Note: the PDK is modified. The flow below ran on IHP SG13G2 with a modified .lib file, in which the cells' delays, pin capacitances and power were randomly rescaled. The results are therefore not those of the original IHP SG13G2. The other PDK files (.lef, .gds, wire RC) are unchanged.

==> src/rtl/polynomial_finder_lfsr.sv <==
// rtl/polynomial_finder_lfsr.sv - finds the Lighthouse-v2 LFSR polynomial and step count linking two sweep words
// Optional feature: define POLY_WINDOW_CHECK_EN to accept only matches near the timestamp-derived step count.
module polynomial_finder_lfsr #(
  parameter int          WINDOW   = 32,
  parameter logic [16:0] MAX_ITER = 17'h1FFFF
) (
  input  logic        clk_96MHz,
  input  logic        reset_n,
  input  logic [23:0] ts_last_data,
  input  logic [23:0] ts_last_data1,
  input  logic [16:0] decoded_data,
  input  logic [16:0] decoded_data1,
  input  logic        enable,
  output logic [16:0] polynomial,
  output logic [16:0] iteration_number,
  output logic        ready
);

  typedef enum logic [1:0] {
    S_IDLE   = 2'd0,
    S_SEARCH = 2'd1,
    S_DONE   = 2'd2
  } state_t;

  localparam logic [16:0] NOT_FOUND_ITER = 17'h1FFFF;

  // Tap masks of the 32 Lighthouse-v2 polynomials, index order matters for priority.
  function automatic logic [16:0] poly_rom(input logic [4:0] idx);
    logic [16:0] p;
    case (idx)
      5'd0:  p = 17'h1D258;  5'd1:  p = 17'h17E04;  5'd2:  p = 17'h1FF6B;  5'd3:  p = 17'h13F67;
      5'd4:  p = 17'h1B9EE;  5'd5:  p = 17'h198D1;  5'd6:  p = 17'h178C7;  5'd7:  p = 17'h18A55;
      5'd8:  p = 17'h15777;  5'd9:  p = 17'h1D911;  5'd10: p = 17'h15769;  5'd11: p = 17'h1991F;
      5'd12: p = 17'h12BD0;  5'd13: p = 17'h1CF73;  5'd14: p = 17'h1365D;  5'd15: p = 17'h197F5;
      5'd16: p = 17'h194A0;  5'd17: p = 17'h1B279;  5'd18: p = 17'h13A34;  5'd19: p = 17'h1AE41;
      5'd20: p = 17'h180D4;  5'd21: p = 17'h17891;  5'd22: p = 17'h12E64;  5'd23: p = 17'h17C72;
      5'd24: p = 17'h19C6D;  5'd25: p = 17'h13F32;  5'd26: p = 17'h1AE14;  5'd27: p = 17'h14E76;
      5'd28: p = 17'h13C97;  5'd29: p = 17'h130CB;  5'd30: p = 17'h13750;  default: p = 17'h1CB8D;
    endcase
    return p;
  endfunction

  // Fibonacci step: parity of tapped bits shifts in at the LSB.
  function automatic logic [16:0] lfsr_step(input logic [16:0] s, input logic [16:0] p);
    return {s[15:0], ^(s & p)};
  endfunction

  state_t      state_q, state_d;
  logic [16:0] poly_q, poly_d;
  logic [16:0] iter_q, iter_d;
  logic        ready_q, ready_d;
  logic        load;

  logic [16:0] lfsr_q [32];
  logic [16:0] k_q;
  logic [16:0] target_q;

  // Compare results are registered so the match decision has a full cycle;
  // this is the extra cycle between "compare at step k" and ready rising.
  logic        hit_q;
  logic [16:0] hit_poly_q;
  logic [16:0] hit_k_q;
  logic        last_q;

  logic        match_any;
  logic [4:0]  match_idx;
  logic        win_ok;
  logic        accept;

`ifdef POLY_WINDOW_CHECK_EN
  localparam logic signed [21:0] WIN = 22'(WINDOW);
  logic [23:0]        ts0_q, ts1_q;
  logic [23:0]        ts_diff;
  logic signed [21:0] dist;

  // Expected step count from the latched timestamps, 16 clocks per LFSR bit; wrap handled by 24-bit subtract.
  always_comb begin
    ts_diff = ts1_q - ts0_q;
    dist    = $signed({5'b0, k_q}) - $signed({2'b0, ts_diff[23:4]});
    win_ok  = (dist <= WIN) && (dist >= -WIN);
  end
`else
  assign win_ok = 1'b1;
`endif

  // Lowest-index LFSR equal to the target wins when several match at the same step.
  always_comb begin
    match_any = 1'b0;
    match_idx = 5'd0;
    for (int i = 31; i >= 0; i--) begin
      if (lfsr_q[i] == target_q) begin
        match_any = 1'b1;
        match_idx = 5'(i);
      end
    end
    accept = match_any && win_ok;
  end

  // Search datapath: load on start, then step all LFSRs and register each step's compare.
  always_ff @(posedge clk_96MHz or negedge reset_n) begin
    if (!reset_n) begin
      for (int i = 0; i < 32; i++) lfsr_q[i] <= '0;
      k_q        <= '0;
      target_q   <= '0;
      hit_q      <= 1'b0;
      hit_poly_q <= '0;
      hit_k_q    <= '0;
      last_q     <= 1'b0;
`ifdef POLY_WINDOW_CHECK_EN
      ts0_q      <= '0;
      ts1_q      <= '0;
`endif
    end else if (load) begin
      for (int i = 0; i < 32; i++) lfsr_q[i] <= decoded_data;
      k_q        <= '0;
      target_q   <= decoded_data1;
      hit_q      <= 1'b0;
      last_q     <= 1'b0;
`ifdef POLY_WINDOW_CHECK_EN
      ts0_q      <= ts_last_data;
      ts1_q      <= ts_last_data1;
`endif
    end else if (state_q == S_SEARCH) begin
      for (int i = 0; i < 32; i++) lfsr_q[i] <= lfsr_step(lfsr_q[i], poly_rom(5'(i)));
      k_q        <= k_q + 17'd1;
      hit_q      <= accept;
      hit_poly_q <= poly_rom(match_idx);
      hit_k_q    <= k_q;
      last_q     <= (k_q == MAX_ITER);
    end
  end

  // Control and result next-state; enable low always wins and clears the result.
  always_comb begin
    state_d = state_q;
    poly_d  = poly_q;
    iter_d  = iter_q;
    ready_d = ready_q;
    load    = 1'b0;
    case (state_q)
      S_IDLE: begin
        if (enable) begin
          state_d = S_SEARCH;
          load    = 1'b1;
        end
      end
      S_SEARCH: begin
        if (!enable) begin
          state_d = S_IDLE;
          poly_d  = '0;
          iter_d  = '0;
          ready_d = 1'b0;
        end else if (hit_q) begin
          state_d = S_DONE;
          poly_d  = hit_poly_q;
          iter_d  = hit_k_q;
          ready_d = 1'b1;
        end else if (last_q) begin
          state_d = S_DONE;
          poly_d  = '0;
          iter_d  = NOT_FOUND_ITER;
          ready_d = 1'b1;
        end
      end
      S_DONE: begin
        if (!enable) begin
          state_d = S_IDLE;
          poly_d  = '0;
          iter_d  = '0;
          ready_d = 1'b0;
        end
      end
      default: begin
        state_d = S_IDLE;
        poly_d  = '0;
        iter_d  = '0;
        ready_d = 1'b0;
      end
    endcase
  end

  // State and registered outputs.
  always_ff @(posedge clk_96MHz or negedge reset_n) begin
    if (!reset_n) begin
      state_q <= S_IDLE;
      poly_q  <= '0;
      iter_q  <= '0;
      ready_q <= 1'b0;
    end else begin
      state_q <= state_d;
      poly_q  <= poly_d;
      iter_q  <= iter_d;
      ready_q <= ready_d;
    end
  end

  assign polynomial       = poly_q;
  assign iteration_number = iter_q;
  assign ready            = ready_q;

endmodule

==> config.mk <==
export PLATFORM = ihp-sg13g2
export DESIGN_NAME = polynomial_finder_lfsr
export DESIGN_NICKNAME = d
export VERILOG_FILES = /design/src/rtl/polynomial_finder_lfsr.sv
export SDC_FILE = /design/constraint.sdc
export NUM_CORES = 2
export LEC_CHECK = 0
export ABC_AREA = 1
export BUFFER_PORTS_ARGS = -buffer_cell sg13g2_buf_2
export CAP_MARGIN = 20
export CORE_AREA = 20 20 511 514
export DETAILED_ROUTE_END_ITERATION = 16
export DIE_AREA = 0 0 531 534
export LIB_FILES = /design/modified/sg13g2_stdcell_typ_1p20V_25C.lib
export PLACE_DENSITY_LB_ADDON = 0.08
export REMOVE_ABC_BUFFERS = 1
export SLEW_MARGIN = 30
export SYNTH_ARGS = -nofsm -noshare
export SYNTH_HDL_FRONTEND = slang
export SYNTH_SLANG_ARGS = --single-unit
export TNS_END_PERCENT = 20
==> constraint.sdc <==
create_clock -name clk_96MHz -period 4.65 [get_ports clk_96MHz]
set_input_delay 1.395 -clock clk_96MHz [delete_from_list [all_inputs] [get_ports clk_96MHz]]
set_output_delay 1.395 -clock clk_96MHz [all_outputs]
set_load 0.01 [all_outputs]
==> ihp-sg13g2_excerpts/config.mk <==
# From ihp-sg13g2/config.mk (excerpt)
# The design's config.mk overrides what is set with ?=.
export DONT_USE_CELLS += \
sg13g2_lgcp_1 \
sg13g2_sighold \
sg13g2_slgcp_1 \
sg13g2_dfrbp_2
export IO_PLACER_V ?= Metal2
export IO_PLACER_H ?= Metal3
export CORE_MARGIN ?= 17.5
export PLACE_DENSITY ?= 0.65
export MIN_ROUTING_LAYER    ?= Metal2
export MAX_ROUTING_LAYER    ?= Metal5
==> ihp-sg13g2_excerpts/tech.lef <==
# From ihp-sg13g2/lef/sg13g2_tech.lef (excerpt)
LAYER Metal1
  TYPE ROUTING ;
  DIRECTION HORIZONTAL ;
  PITCH 0.42 ;
  WIDTH 0.16 ;
END Metal1
LAYER Metal2
  TYPE ROUTING ;
  DIRECTION VERTICAL ;
  PITCH 0.48 ;
  WIDTH 0.20 ;
END Metal2
LAYER Metal3
  TYPE ROUTING ;
  DIRECTION HORIZONTAL ;
  PITCH 0.42 ;
  WIDTH 0.20 ;
END Metal3
LAYER Metal4
  TYPE ROUTING ;
  DIRECTION VERTICAL ;
  PITCH 0.48 ;
  WIDTH 0.20 ;
END Metal4
LAYER Metal5
  TYPE ROUTING ;
  DIRECTION HORIZONTAL ;
  PITCH 0.42 ;
  WIDTH 0.20 ;
END Metal5
# From ihp-sg13g2/lef/sg13g2_stdcell.lef (excerpt)
SITE CoreSite
  CLASS CORE ;
  SIZE 0.48 BY 3.78 ;
END CoreSite
==> ihp-sg13g2_excerpts/setRC.tcl <==
# From ihp-sg13g2/setRC.tcl (excerpt)
# Resistance in kohm and capacitance in pF, per um of wire. Final timing uses extracted values instead.
set_layer_rc -layer Metal2 -resistance 2.53519E-03 -capacitance 1.69121E-04
set_layer_rc -layer Metal3 -resistance 1.54329E-03 -capacitance 1.82832E-04
set_layer_rc -layer Metal4 -resistance 6.31424E-04 -capacitance 1.66454E-04
set_layer_rc -layer Metal5 -resistance 6.84051E-04 -capacitance 8.57431E-05
set_wire_rc -signal -resistance 2.07259E-03 -capacitance 1.73072E-04
set_wire_rc -clock -resistance 2.48603E-03 -capacitance 1.44812E-04
==> ihp-sg13g2_excerpts/modified/cells.lib <==
/* Modified .lib (not the original IHP SG13G2 values) */
/* Excerpt of the modified library that the flow read. It holds, for a selection of cell families,
   the type with the most total area after synthesis. It also covers part of the worst setup path
   after layout. Some of that path's arcs have their delay table, with only the index points near
   the path's slews and loads. Where several tables fit an arc's edges, the slowest sets its delay;
   tables that set no delay on this path are left out. The other tables are samples, cut to their
   first index points. Other cells, attributes and tables are omitted. */
/* /design/modified/sg13g2_stdcell_typ_1p20V_25C.lib (modified) */
library (sg13g2_stdcell_typ_1p20V_25C) {
  delay_model : table_lookup;
  capacitive_load_unit (1,pf);
  leakage_power_unit : "1pW";
  time_unit : "1ns";
  voltage_unit : "1V";
  input_threshold_pct_fall : 50;
  input_threshold_pct_rise : 50;
  nom_voltage : 1.2;
  output_threshold_pct_fall : 50;
  output_threshold_pct_rise : 50;
  slew_lower_threshold_pct_fall : 20;
  slew_lower_threshold_pct_rise : 20;
  slew_upper_threshold_pct_fall : 80;
  slew_upper_threshold_pct_rise : 80;
  power_lut_template (POWER_7x7ds1) {
    variable_1 : input_transition_time;
    variable_2 : total_output_net_capacitance;
  }
  lu_table_template (TIMING_DELAY_7x7ds1) {
    variable_1 : input_net_transition;
    variable_2 : total_output_net_capacitance;
  }
  power_lut_template (passive_POWER_7x1ds1) {
    variable_1 : input_transition_time;
  }
  cell (sg13g2_a221oi_1) {
    area : 14.5152;
    cell_leakage_power : 140.492;
    pin (Y) {
      direction : "output";
      function : "!((A1*A2)+(B1*B2)+C1)";
    }
    pin (A1) {
      direction : "input";
      capacitance : 0.00293688;
    }
    pin (A2) {
      direction : "input";
      capacitance : 0.00297245;
    }
    pin (B1) {
      direction : "input";
      capacitance : 0.00289528;
    }
    pin (B2) {
      direction : "input";
      capacitance : 0.00299038;
    }
    pin (C1) {
      direction : "input";
      capacitance : 0.00282734;
    }
  }
  cell (sg13g2_a22oi_1) {
    area : 10.8486;
    pin (Y) {
      direction : "output";
      function : "!((A1*A2)+(B1*B2))";
      timing () {
        related_pin : "B2";
        timing_sense : negative_unate;
        timing_type : combinational;
        when : "(A1 * !A2)";
        cell_rise (TIMING_DELAY_7x7ds1) {
          index_1 ("0.0186, 0.0966");
          index_2 ("0.001, 0.0234");
          values ( \
            "0.0562083, 0.208486", \
            "0.088226, 0.249151" \
          );
        }
      }
    }
    pin (A1) {
      direction : "input";
      capacitance : 0.00307257;
    }
    pin (A2) {
      direction : "input";
      capacitance : 0.00306473;
    }
    pin (B1) {
      direction : "input";
      capacitance : 0.00300749;
    }
    pin (B2) {
      direction : "input";
      capacitance : 0.00298524;
    }
  }
  cell (sg13g2_and3_1) {
    area : 12.7008;
    cell_leakage_power : 145.195;
    pin (X) {
      direction : "output";
      function : "(A*B*C)";
      timing () {
        related_pin : "A";
        timing_sense : positive_unate;
        timing_type : combinational;
        cell_rise (TIMING_DELAY_7x7ds1) {
          index_1 ("0.0186, 0.0966, 0.174");
          index_2 ("0.001, 0.0234, 0.039");
          values ( \
            "0.173508, 0.31943, 0.404279", \
            "0.234881, 0.381789, 0.467193", \
            "0.279559, 0.429429, 0.514876" \
          );
        }
      }
    }
    pin (A) {
      direction : "input";
      capacitance : 0.00187643;
    }
    pin (B) {
      direction : "input";
      capacitance : 0.00186066;
    }
    pin (C) {
      direction : "input";
      capacitance : 0.00186664;
    }
  }
  cell (sg13g2_buf_1) {
    area : 7.2576;
    cell_leakage_power : 114.73;
    pin (X) {
      direction : "output";
      function : "A";
    }
    pin (A) {
      direction : "input";
      capacitance : 0.00176544;
    }
  }
  cell (sg13g2_buf_2) {
    area : 9.072;
    pin (X) {
      direction : "output";
      function : "A";
      timing () {
        related_pin : "A";
        timing_sense : positive_unate;
        timing_type : combinational;
        cell_rise (TIMING_DELAY_7x7ds1) {
          index_1 ("0.0186, 0.0966, 0.174");
          index_2 ("0.001, 0.0468, 0.078");
          values ( \
            "0.0588717, 0.132512, 0.178465", \
            "0.0981838, 0.172959, 0.218862", \
            "0.12362, 0.19995, 0.245924" \
          );
        }
      }
    }
    pin (A) {
      direction : "input";
      capacitance : 0.00204302;
    }
  }
  cell (sg13g2_dfrbpq_1) {
    area : 48.9888;
    cell_leakage_power : 520.726;
    pin (Q) {
      direction : "output";
      function : "IQ";
      timing () {
        related_pin : "CLK";
        timing_sense : non_unate;
        timing_type : rising_edge;
        cell_rise (TIMING_DELAY_7x7ds1) {
          index_1 ("0.0186, 0.0966, 0.174");
          index_2 ("0.001, 0.0234");
          values ( \
            "0.298556, 0.423172", \
            "0.370317, 0.496031", \
            "0.419344, 0.544828" \
          );
        }
      }
    }
    pin (CLK) {
      direction : "input";
      capacitance : 0.00235423;
      internal_power () {
        rise_power (passive_POWER_7x1ds1) {
          index_1 ("0.0186, 0.0966");
          values ( \
            "0.00729089, 0.00703593" \
          );
        }
      }
    }
    pin (D) {
      direction : "input";
      capacitance : 0.00120668;
    }
    pin (RESET_B) {
      direction : "input";
      capacitance : 0.00432366;
    }
    ff (IQ,IQN) {
      clear : "RESET_B'";
      clocked_on : "CLK";
      next_state : "D";
    }
  }
  cell (sg13g2_inv_1) {
    area : 5.4432;
    cell_leakage_power : 61.1131;
    pin (Y) {
      direction : "output";
      function : "!(A)";
    }
    pin (A) {
      direction : "input";
      capacitance : 0.00206456;
    }
  }
  cell (sg13g2_inv_2) {
    area : 7.2576;
    pin (Y) {
      direction : "output";
      function : "!(A)";
      timing () {
        related_pin : "A";
        timing_sense : negative_unate;
        timing_type : combinational;
        cell_rise (TIMING_DELAY_7x7ds1) {
          index_1 ("0.0186, 0.0966, 0.174");
          index_2 ("0.001, 0.0468, 0.078");
          values ( \
            "0.0280744, 0.132354, 0.200252", \
            "0.0528517, 0.198944, 0.269564", \
            "0.0648826, 0.251365, 0.33046" \
          );
        }
      }
    }
    pin (A) {
      direction : "input";
      capacitance : 0.00408591;
    }
  }
  cell (sg13g2_mux2_1) {
    area : 18.144;
    cell_leakage_power : 231.559;
    pin (X) {
      direction : "output";
      function : "(!S*A0)+(S*A1)";
      timing () {
        related_pin : "A0";
        timing_sense : positive_unate;
        timing_type : combinational;
        cell_rise (TIMING_DELAY_7x7ds1) {
          index_1 ("0.0186, 0.0966, 0.174");
          index_2 ("0.001, 0.0234, 0.039");
          values ( \
            "0.150859, 0.28571, 0.370472", \
            "0.218673, 0.354159, 0.439105", \
            "0.26482, 0.402011, 0.487231" \
          );
        }
      }
    }
    pin (A0) {
      direction : "input";
      capacitance : 0.00278055;
    }
    pin (A1) {
      direction : "input";
      capacitance : 0.00288461;
    }
    pin (S) {
      direction : "input";
      capacitance : 0.00505031;
    }
  }
  cell (sg13g2_nand2_1) {
    area : 7.2576;
    cell_leakage_power : 57.6844;
    pin (Y) {
      direction : "output";
      function : "!(A*B)";
      internal_power () {
        related_pin : "B";
        rise_power (POWER_7x7ds1) {
          index_1 ("0.0186, 0.0966");
          index_2 ("0.001, 0.0234, 0.039");
          values ( \
            "0.00117007, 0.00125857, 0.00124377", \
            "0.00107857, 0.00117692, 0.00118003" \
          );
        }
      }
    }
    pin (A) {
      direction : "input";
      capacitance : 0.00279935;
    }
    pin (B) {
      direction : "input";
      capacitance : 0.00288878;
    }
  }
  cell (sg13g2_nand3_1) {
    area : 9.072;
    pin (Y) {
      direction : "output";
      function : "!(A*B*C)";
      timing () {
        related_pin : "B";
        timing_sense : negative_unate;
        timing_type : combinational;
        cell_fall (TIMING_DELAY_7x7ds1) {
          index_1 ("0.0966, 0.174, 0.3294");
          index_2 ("0.001, 0.0234");
          values ( \
            "0.103091, 0.289985", \
            "0.125368, 0.330994", \
            "0.155405, 0.401085" \
          );
        }
      }
    }
    pin (A) {
      direction : "input";
      capacitance : 0.00279338;
    }
    pin (B) {
      direction : "input";
      capacitance : 0.00291921;
    }
    pin (C) {
      direction : "input";
      capacitance : 0.00288979;
    }
  }
  cell (sg13g2_nor2_1) {
    area : 7.2576;
    cell_leakage_power : 65.5096;
    pin (Y) {
      direction : "output";
      function : "!(A+B)";
    }
    pin (A) {
      direction : "input";
      capacitance : 0.00301027;
    }
    pin (B) {
      direction : "input";
      capacitance : 0.00288987;
    }
  }
  cell (sg13g2_nor2_2) {
    area : 10.8864;
    pin (Y) {
      direction : "output";
      function : "!(A+B)";
      timing () {
        related_pin : "B";
        timing_sense : negative_unate;
        timing_type : combinational;
        cell_rise (TIMING_DELAY_7x7ds1) {
          index_1 ("0.0966, 0.174");
          index_2 ("0.001, 0.0234, 0.039");
          values ( \
            "0.099043, 0.255825, 0.345456", \
            "0.11932, 0.310297, 0.407856" \
          );
        }
      }
    }
    pin (A) {
      direction : "input";
      capacitance : 0.00574529;
    }
    pin (B) {
      direction : "input";
      capacitance : 0.00554828;
    }
  }
  cell (sg13g2_o21ai_1) {
    area : 9.072;
    cell_leakage_power : 92.4472;
    pin (Y) {
      direction : "output";
      function : "!((A1+A2)*B1)";
      timing () {
        related_pin : "A1";
        timing_sense : negative_unate;
        timing_type : combinational;
        cell_rise (TIMING_DELAY_7x7ds1) {
          index_1 ("0.0186, 0.0966, 0.174");
          index_2 ("0.001, 0.0234");
          values ( \
            "0.082215, 0.275061", \
            "0.117278, 0.314919", \
            "0.140077, 0.349031" \
          );
        }
      }
    }
    pin (A1) {
      direction : "input";
      capacitance : 0.0030344;
    }
    pin (A2) {
      direction : "input";
      capacitance : 0.00300654;
    }
    pin (B1) {
      direction : "input";
      capacitance : 0.00288867;
    }
  }
  cell (sg13g2_or4_1) {
    area : 14.5152;
    cell_leakage_power : 94.3228;
    pin (X) {
      direction : "output";
      function : "(A+B+C+D)";
      timing () {
        related_pin : "A";
        timing_sense : positive_unate;
        timing_type : combinational;
        cell_rise (TIMING_DELAY_7x7ds1) {
          index_1 ("0.0186, 0.0966, 0.174");
          index_2 ("0.001, 0.0234, 0.039");
          values ( \
            "0.078358, 0.159142, 0.210396", \
            "0.128331, 0.208937, 0.260209", \
            "0.162863, 0.244902, 0.295987" \
          );
        }
      }
    }
    pin (A) {
      direction : "input";
      capacitance : 0.00235494;
    }
    pin (B) {
      direction : "input";
      capacitance : 0.00227241;
    }
    pin (C) {
      direction : "input";
      capacitance : 0.00224259;
    }
    pin (D) {
      direction : "input";
      capacitance : 0.00216788;
    }
  }
  cell (sg13g2_xnor2_1) {
    area : 14.5152;
    cell_leakage_power : 225.93;
    pin (Y) {
      direction : "output";
      function : "!(A^B)";
      timing () {
        related_pin : "B";
        timing_sense : positive_unate;
        timing_type : combinational;
        when : "A";
        cell_rise (TIMING_DELAY_7x7ds1) {
          index_1 ("0.0966, 0.174, 0.3294");
          index_2 ("0.001, 0.0234");
          values ( \
            "0.155513, 0.261426", \
            "0.188602, 0.295901", \
            "0.235341, 0.34651" \
          );
        }
      }
      internal_power () {
        related_pin : "B";
        rise_power (POWER_7x7ds1) {
          index_1 ("0.0186, 0.0966, 0.174");
          index_2 ("0.001, 0.0234, 0.039");
          values ( \
            "0.00437506, 0.00435688, 0.00425762", \
            "0.00418961, 0.00427632, 0.00425525", \
            "0.00419268, 0.00428398, 0.00425374" \
          );
        }
      }
    }
    pin (A) {
      direction : "input";
      capacitance : 0.00562179;
    }
    pin (B) {
      direction : "input";
      capacitance : 0.00508831;
    }
  }
}
Results with the modified .lib:
## The excerpt's cells in the synthesized netlist

Instances and area:

| library cell | number | area (um^2) |
|---|---|---|
| dfrbpq_1 | 651 | 31891.7 |
| nand2_1 | 1359 | 9863.1 |
| xnor2_1 | 403 | 5849.6 |
| buf_1 | 722 | 5240.0 |
| nand3_1 | 574 | 5207.3 |
| o21ai_1 | 231 | 2095.6 |
| inv_1 | 213 | 1159.4 |
| a221oi_1 | 62 | 899.9 |
| a22oi_1 | 60 | 650.9 |
| buf_2 | 55 | 499.0 |
| nor2_1 | 48 | 348.4 |
| inv_2 | 16 | 116.1 |
| or4_1 | 5 | 72.6 |
| nor2_2 | 6 | 65.3 |
| mux2_1 | 3 | 54.4 |
| and3_1 | 2 | 25.4 |
| other types (21) | 605 | 7756.6 |
| all cells | 5015 | 71795.4 |

## Cell delays on the worst setup path of the routed design

With extracted wires. A load is pins plus wire; the timer also models wire resistance, so a delay can differ from the table's value at that load.

- Path type: reg2reg
- Launch clock arrival: 0.3519 ns

Arcs:

| library cell | pins | edges | input wire delay (ns) | slew at the input (ns) | load capacitance (pF) | arc delay (ns) |
|---|---|---|---|---|---|---|
| dfrbpq_1 | CLK->Q | rise->rise | 0.0000 | 0.0263 | 0.0105 | 0.3583 |
| buf_2 | A->X | rise->rise | 0.0001 | 0.0991 | 0.0675 | 0.2013 |
| xnor2_1 | B->Y | rise->rise | 0.0058 | 0.1516 | 0.0044 | 0.1953 |
| nand3_1 | B->Y | rise->fall | 0.0000 | 0.1334 | 0.0110 | 0.2005 |
| nor2_2 | B->Y | fall->rise | 0.0002 | 0.1555 | 0.0095 | 0.1835 |
| nand3_1 | B->Y | rise->fall | 0.0001 | 0.1470 | 0.0034 | 0.1390 |
| buf_2 | A->X | fall->fall | 0.0000 | 0.0870 | 0.0178 | 0.1215 |
| inv_2 | A->Y | fall->rise | 0.0005 | 0.0428 | 0.0063 | 0.0492 |
| nand2_2 | A->Y | rise->fall | 0.0000 | 0.0379 | 0.0068 | 0.0603 |
| nand2_2 | A->Y | fall->rise | 0.0001 | 0.0458 | 0.0081 | 0.0500 |
| nand2_2 | A->Y | rise->fall | 0.0001 | 0.0528 | 0.0062 | 0.0641 |
| nand2_2 | A->Y | fall->rise | 0.0001 | 0.0470 | 0.0072 | 0.0486 |
| [22 not listed] | n/a | n/a | n/a | n/a | n/a | n/a |
| nand2_2 | A->Y | rise->fall | 0.0001 | 0.0442 | 0.0275 | 0.1253 |
| nand2_2 | A->Y | fall->rise | 0.0009 | 0.1395 | 0.0077 | 0.0769 |
| nand2_2 | A->Y | rise->fall | 0.0001 | 0.0612 | 0.0186 | 0.1068 |
| a21oi_2 | A1->Y | fall->rise | 0.0003 | 0.0953 | 0.0099 | 0.1090 |
| buf_2 | A->X | rise->rise | 0.0002 | 0.0794 | 0.0295 | 0.1356 |
| buf_1 | A->X | rise->rise | 0.0004 | 0.0740 | 0.0112 | 0.1087 |
| a21oi_2 | A2->Y | rise->fall | 0.0001 | 0.0580 | 0.0151 | 0.0991 |
| buf_1 | A->X | fall->fall | 0.0002 | 0.0788 | 0.0081 | 0.1005 |
| buf_1 | A->X | fall->fall | 0.0001 | 0.0371 | 0.0039 | 0.0710 |
| a21oi_1 | A1->Y | fall->rise | 0.0000 | 0.0238 | 0.0032 | 0.0707 |
| nand2_1 | A->Y | rise->fall | 0.0000 | 0.0717 | 0.0046 | 0.0814 |
| a22oi_1 | B2->Y | fall->rise | 0.0000 | 0.0600 | 0.0018 | 0.0785 |

- Arrival time: 4.6080 ns
- Required time: 4.7546 ns
- Slack: 0.1466 ns

Results with the modified .lib:
==> flow_metrics.py <==
metrics = {
    "status": {
        "outcome": "finished, violations left",
        "failed_checks": "fanout limit",
    },
    "sta": {
        "hold_slack_ps": 507,
        "fin_ws_ps": 147,
        "setup-violations-final": 0,
        "fmax_ghz": 0.222,
        "skew_ps": 12.4,
        "timing.final.crit_share_pct": 96.8,
        "drv_fanout": 1,
        "worst_pin_slew_ps": 823,
        "min_period_ps": 4500,
        "rsz0062_at_grt": "yes",
        "slew-limit-headroom_pct": 67.2,
        "hold_viol": 0,
        "finalMaxSlewViolations": 0,
    },
    "clock_network": {
        "cts_root_buffer": "buf_16",
        "cts_buffers": 99,
        "cts_sinks": 651,
        "htreeDepth": 4,
        "clkLatencyLatePin_ps": 360,
        "cts_tree": "built",
        "ctsLongestPathBuffers": 3,
        "clkSlewWorstSetupHoldPaths_ps": 30,
    },
    "pwr": {
        "leakage_nw": 11000,
        "finalPower_mw": 24.2,
        "power_density_nw_per_um2": 316,
        "ir_drop_v": 0.0163,
    },
    "synthesis": {
        "synthCells": 5015,
        "yosysMostFrequentCell": "nand2_1",
        "avgSynthCellArea_um2": 14.3,
        "ys_warn_count": 1,
        "synth.ff_latch_count": 651,
        "syn_area_um2": 71800,
        "ys_seq_area_share_pct": 44.4,
        "yosysTopAreaCell": "dfrbpq_1",
        "synth_cell_types": 37,
        "synth_top_cells_by_count": "nand2_1, buf_1, dfrbpq_1",
        "ys.flop_type": "dfrbpq_1",
        "synth_top_area_share_pct": 44.4,
        "synthTopCellsByArea": "dfrbpq_1, nand2_1, xnor2_1",
    },
    "floorplan": {
        "fp.dieArea_um2": 284000,
        "row_count": 129,
        "die_x_um": 531,
        "ios": 120,
        "initial_core_util_pct": 30.0,
        "nWellTaps": 0,
        "die_h_um": 534,
        "coreArea_um2": 239000,
    },
    "setup_path": {
        "crit_arrival_ps": 4610,
        "end_kind": "register",
        "startpoint": "target_q[6]",
        "crit_slowest_cell": "dfrbpq_1",
        "critical_path_class": "reg -> reg",
        "cpMostUsedCell": "nand2_2",
        "worstPathMaxFanout": 5,
        "start_kind": "register",
        "cp.required_ps": 4750,
        "slowest_delay_ps": 360,
        "r2r_start": "target_q[6]",
    },
    "finish": {
        "num_antenna_cells": 0,
        "n_fill_cell": 16000,
        "layout.nets": 5217,
        "multiInputGateArea_um2": 31200,
        "register_area_um2": 31900,
        "finish.utilization_pct": 32.0,
        "final_layout_size_suffix_gt1_share_pct": 9.08,
        "area_delta_synth_final_pct": 6.64,
    },
    "placed_design": {
        "place_ws_ps": -198,
        "gp_congestion": 0.465,
        "dp_hpwl_um": 165000,
        "portBuffers": 71,
    },
    "global_routing": {
        "first_global_vias": 33800,
        "grt_max_degree": 17,
        "grt_use_total_pct": 9.74,
        "grt_pass1_wl_um": 303000,
        "antenna_found_initial": 1,
        "overflow": 0,
    },
    "detailed_routing": {
        "drt_iter0_markers": 1713,
        "ant_nets": 0,
        "drcViolationCount": 0,
        "routed_wl_um": 218000,
        "viasPerCell": 6.35,
        "wl_per_cell_um": 42.3,
        "vias": 32700,
        "dr.pass1.iters": 5,
    },
    "hold_path": {
        "min_path_type": "reg -> reg",
        "min_from": "polynomial[13]",
    },
    "flow_run": {
        "max_cap_viol_count": 0,
    },
}
==> sequential cells by signal, indices dropped and copies added, names as in the netlist <==
register / count
lfsr_q: 544
hit_k_q: 17
hit_poly_q: 17
iteration_number: 17
k_q: 17
polynomial: 17
target_q: 17
state_q: 2
hit_q: 1
last_q: 1
ready: 1
==> per-layer routing <==
| metal | wire length [um] | GRT usage (%) |
|---|---|---|
| Metal2 | 111000 | 22.6 |
| Metal3 | 102000 | 16.7 |
| Metal4 | 4700 | 0.0922 |
| Metal5 | 147 | 0 |
==> cell families (layout without fill, tap and decap cells) <==
family / Yosys count / count (layout) / synth area share, %
XOR/XNOR: 554 / 554 / 11.2
AO/OA/AOI/OAI: 427 / 427 / 6.09
multiplexers: 3 / 3 / 0.0758
AND/OR/NAND/NOR: 2289 / 2289 / 25.9
flip-flops: 651 / 651 / 44.4
buffers and inverters: 1091 / 1222 / 12.3
==> repair_timing <==
item                                    CTS  global route
setup buffers                             1            22
hold buffers                              0             0
gates resized for setup                   8            53
endpoints found under the setup margin   16            16
pin swaps                                 0            16
gates cloned                              0             0
==> power by group <==
part           internal (mW)  switching, mW
logic                   3.09           7.00
registers               7.48           1.88
clock network           3.03           1.71
total                   13.6           10.6
==> layout by cell type (no fill, tap or decap), drive strengths merged, types with 2 or more instances in the layout <==
| master | instances |
|---|---|
| a21o | 8 |
| a21oi | 66 |
| a221oi | 62 |
| a22oi | 60 |
| and2 | 2 |
| and3 | 2 |
| buf | 976 |
| dfrbpq | 651 |
| inv | 246 |
| mux2 | 3 |
| nand2 | 1419 |
| nand2b | 103 |
| nand3 | 574 |
| nand3b | 11 |
| nand4 | 67 |
| nor2 | 54 |
| nor3 | 23 |
| nor4 | 26 |
| o21ai | 231 |
| or4 | 6 |
| xnor2 | 403 |
| xor2 | 151 |
==> critical path: cells and delay by family, from the launching register on <==
kind	cells	cell delay, ps
simple gates	33	2530
buf+inv	7	790
compound gates	4	360
flops	1	360
xor+xnor	1	200
==> cell type report <==
cell class | instances | share of cell area, %
flip-flops and latches | 651 | 41.7
multi-input cells | 3273 | 40.7
repair buffers | 863 | 8.91
clock buffers | 113 | 6.69
inverters | 244 | 2.01
clock inverters | 2 | 0.0213
==> path summary, 6_finish.rpt <==
check | to | slack, ps | cells past startpoint
max reg2reg | hit_poly_q[0] | 150 | 45
max in group asynchronous | lfsr_q[276] | 1940 | 6
max | hit_poly_q[0] | 150 | 45
min | polynomial[13] | 510 | 2
min reg2reg | polynomial[13] | 510 | 2
min in group asynchronous | lfsr_q[312] | 1690 | 2
==> stage by stage <==
step | instances | instance area (um^2) | setup TNS (ps)
detailed placement | 5008 | 70900 | -2210
global route | 5146 | 76600 | -1970
CTS | 5124 | 76100 | 0
floorplan | 4168 | 64500 | -
global placement | 5008 | 70900 | -2460
finish | 5146 | 76600 | 0
Power figures use the tool's default switching activity.
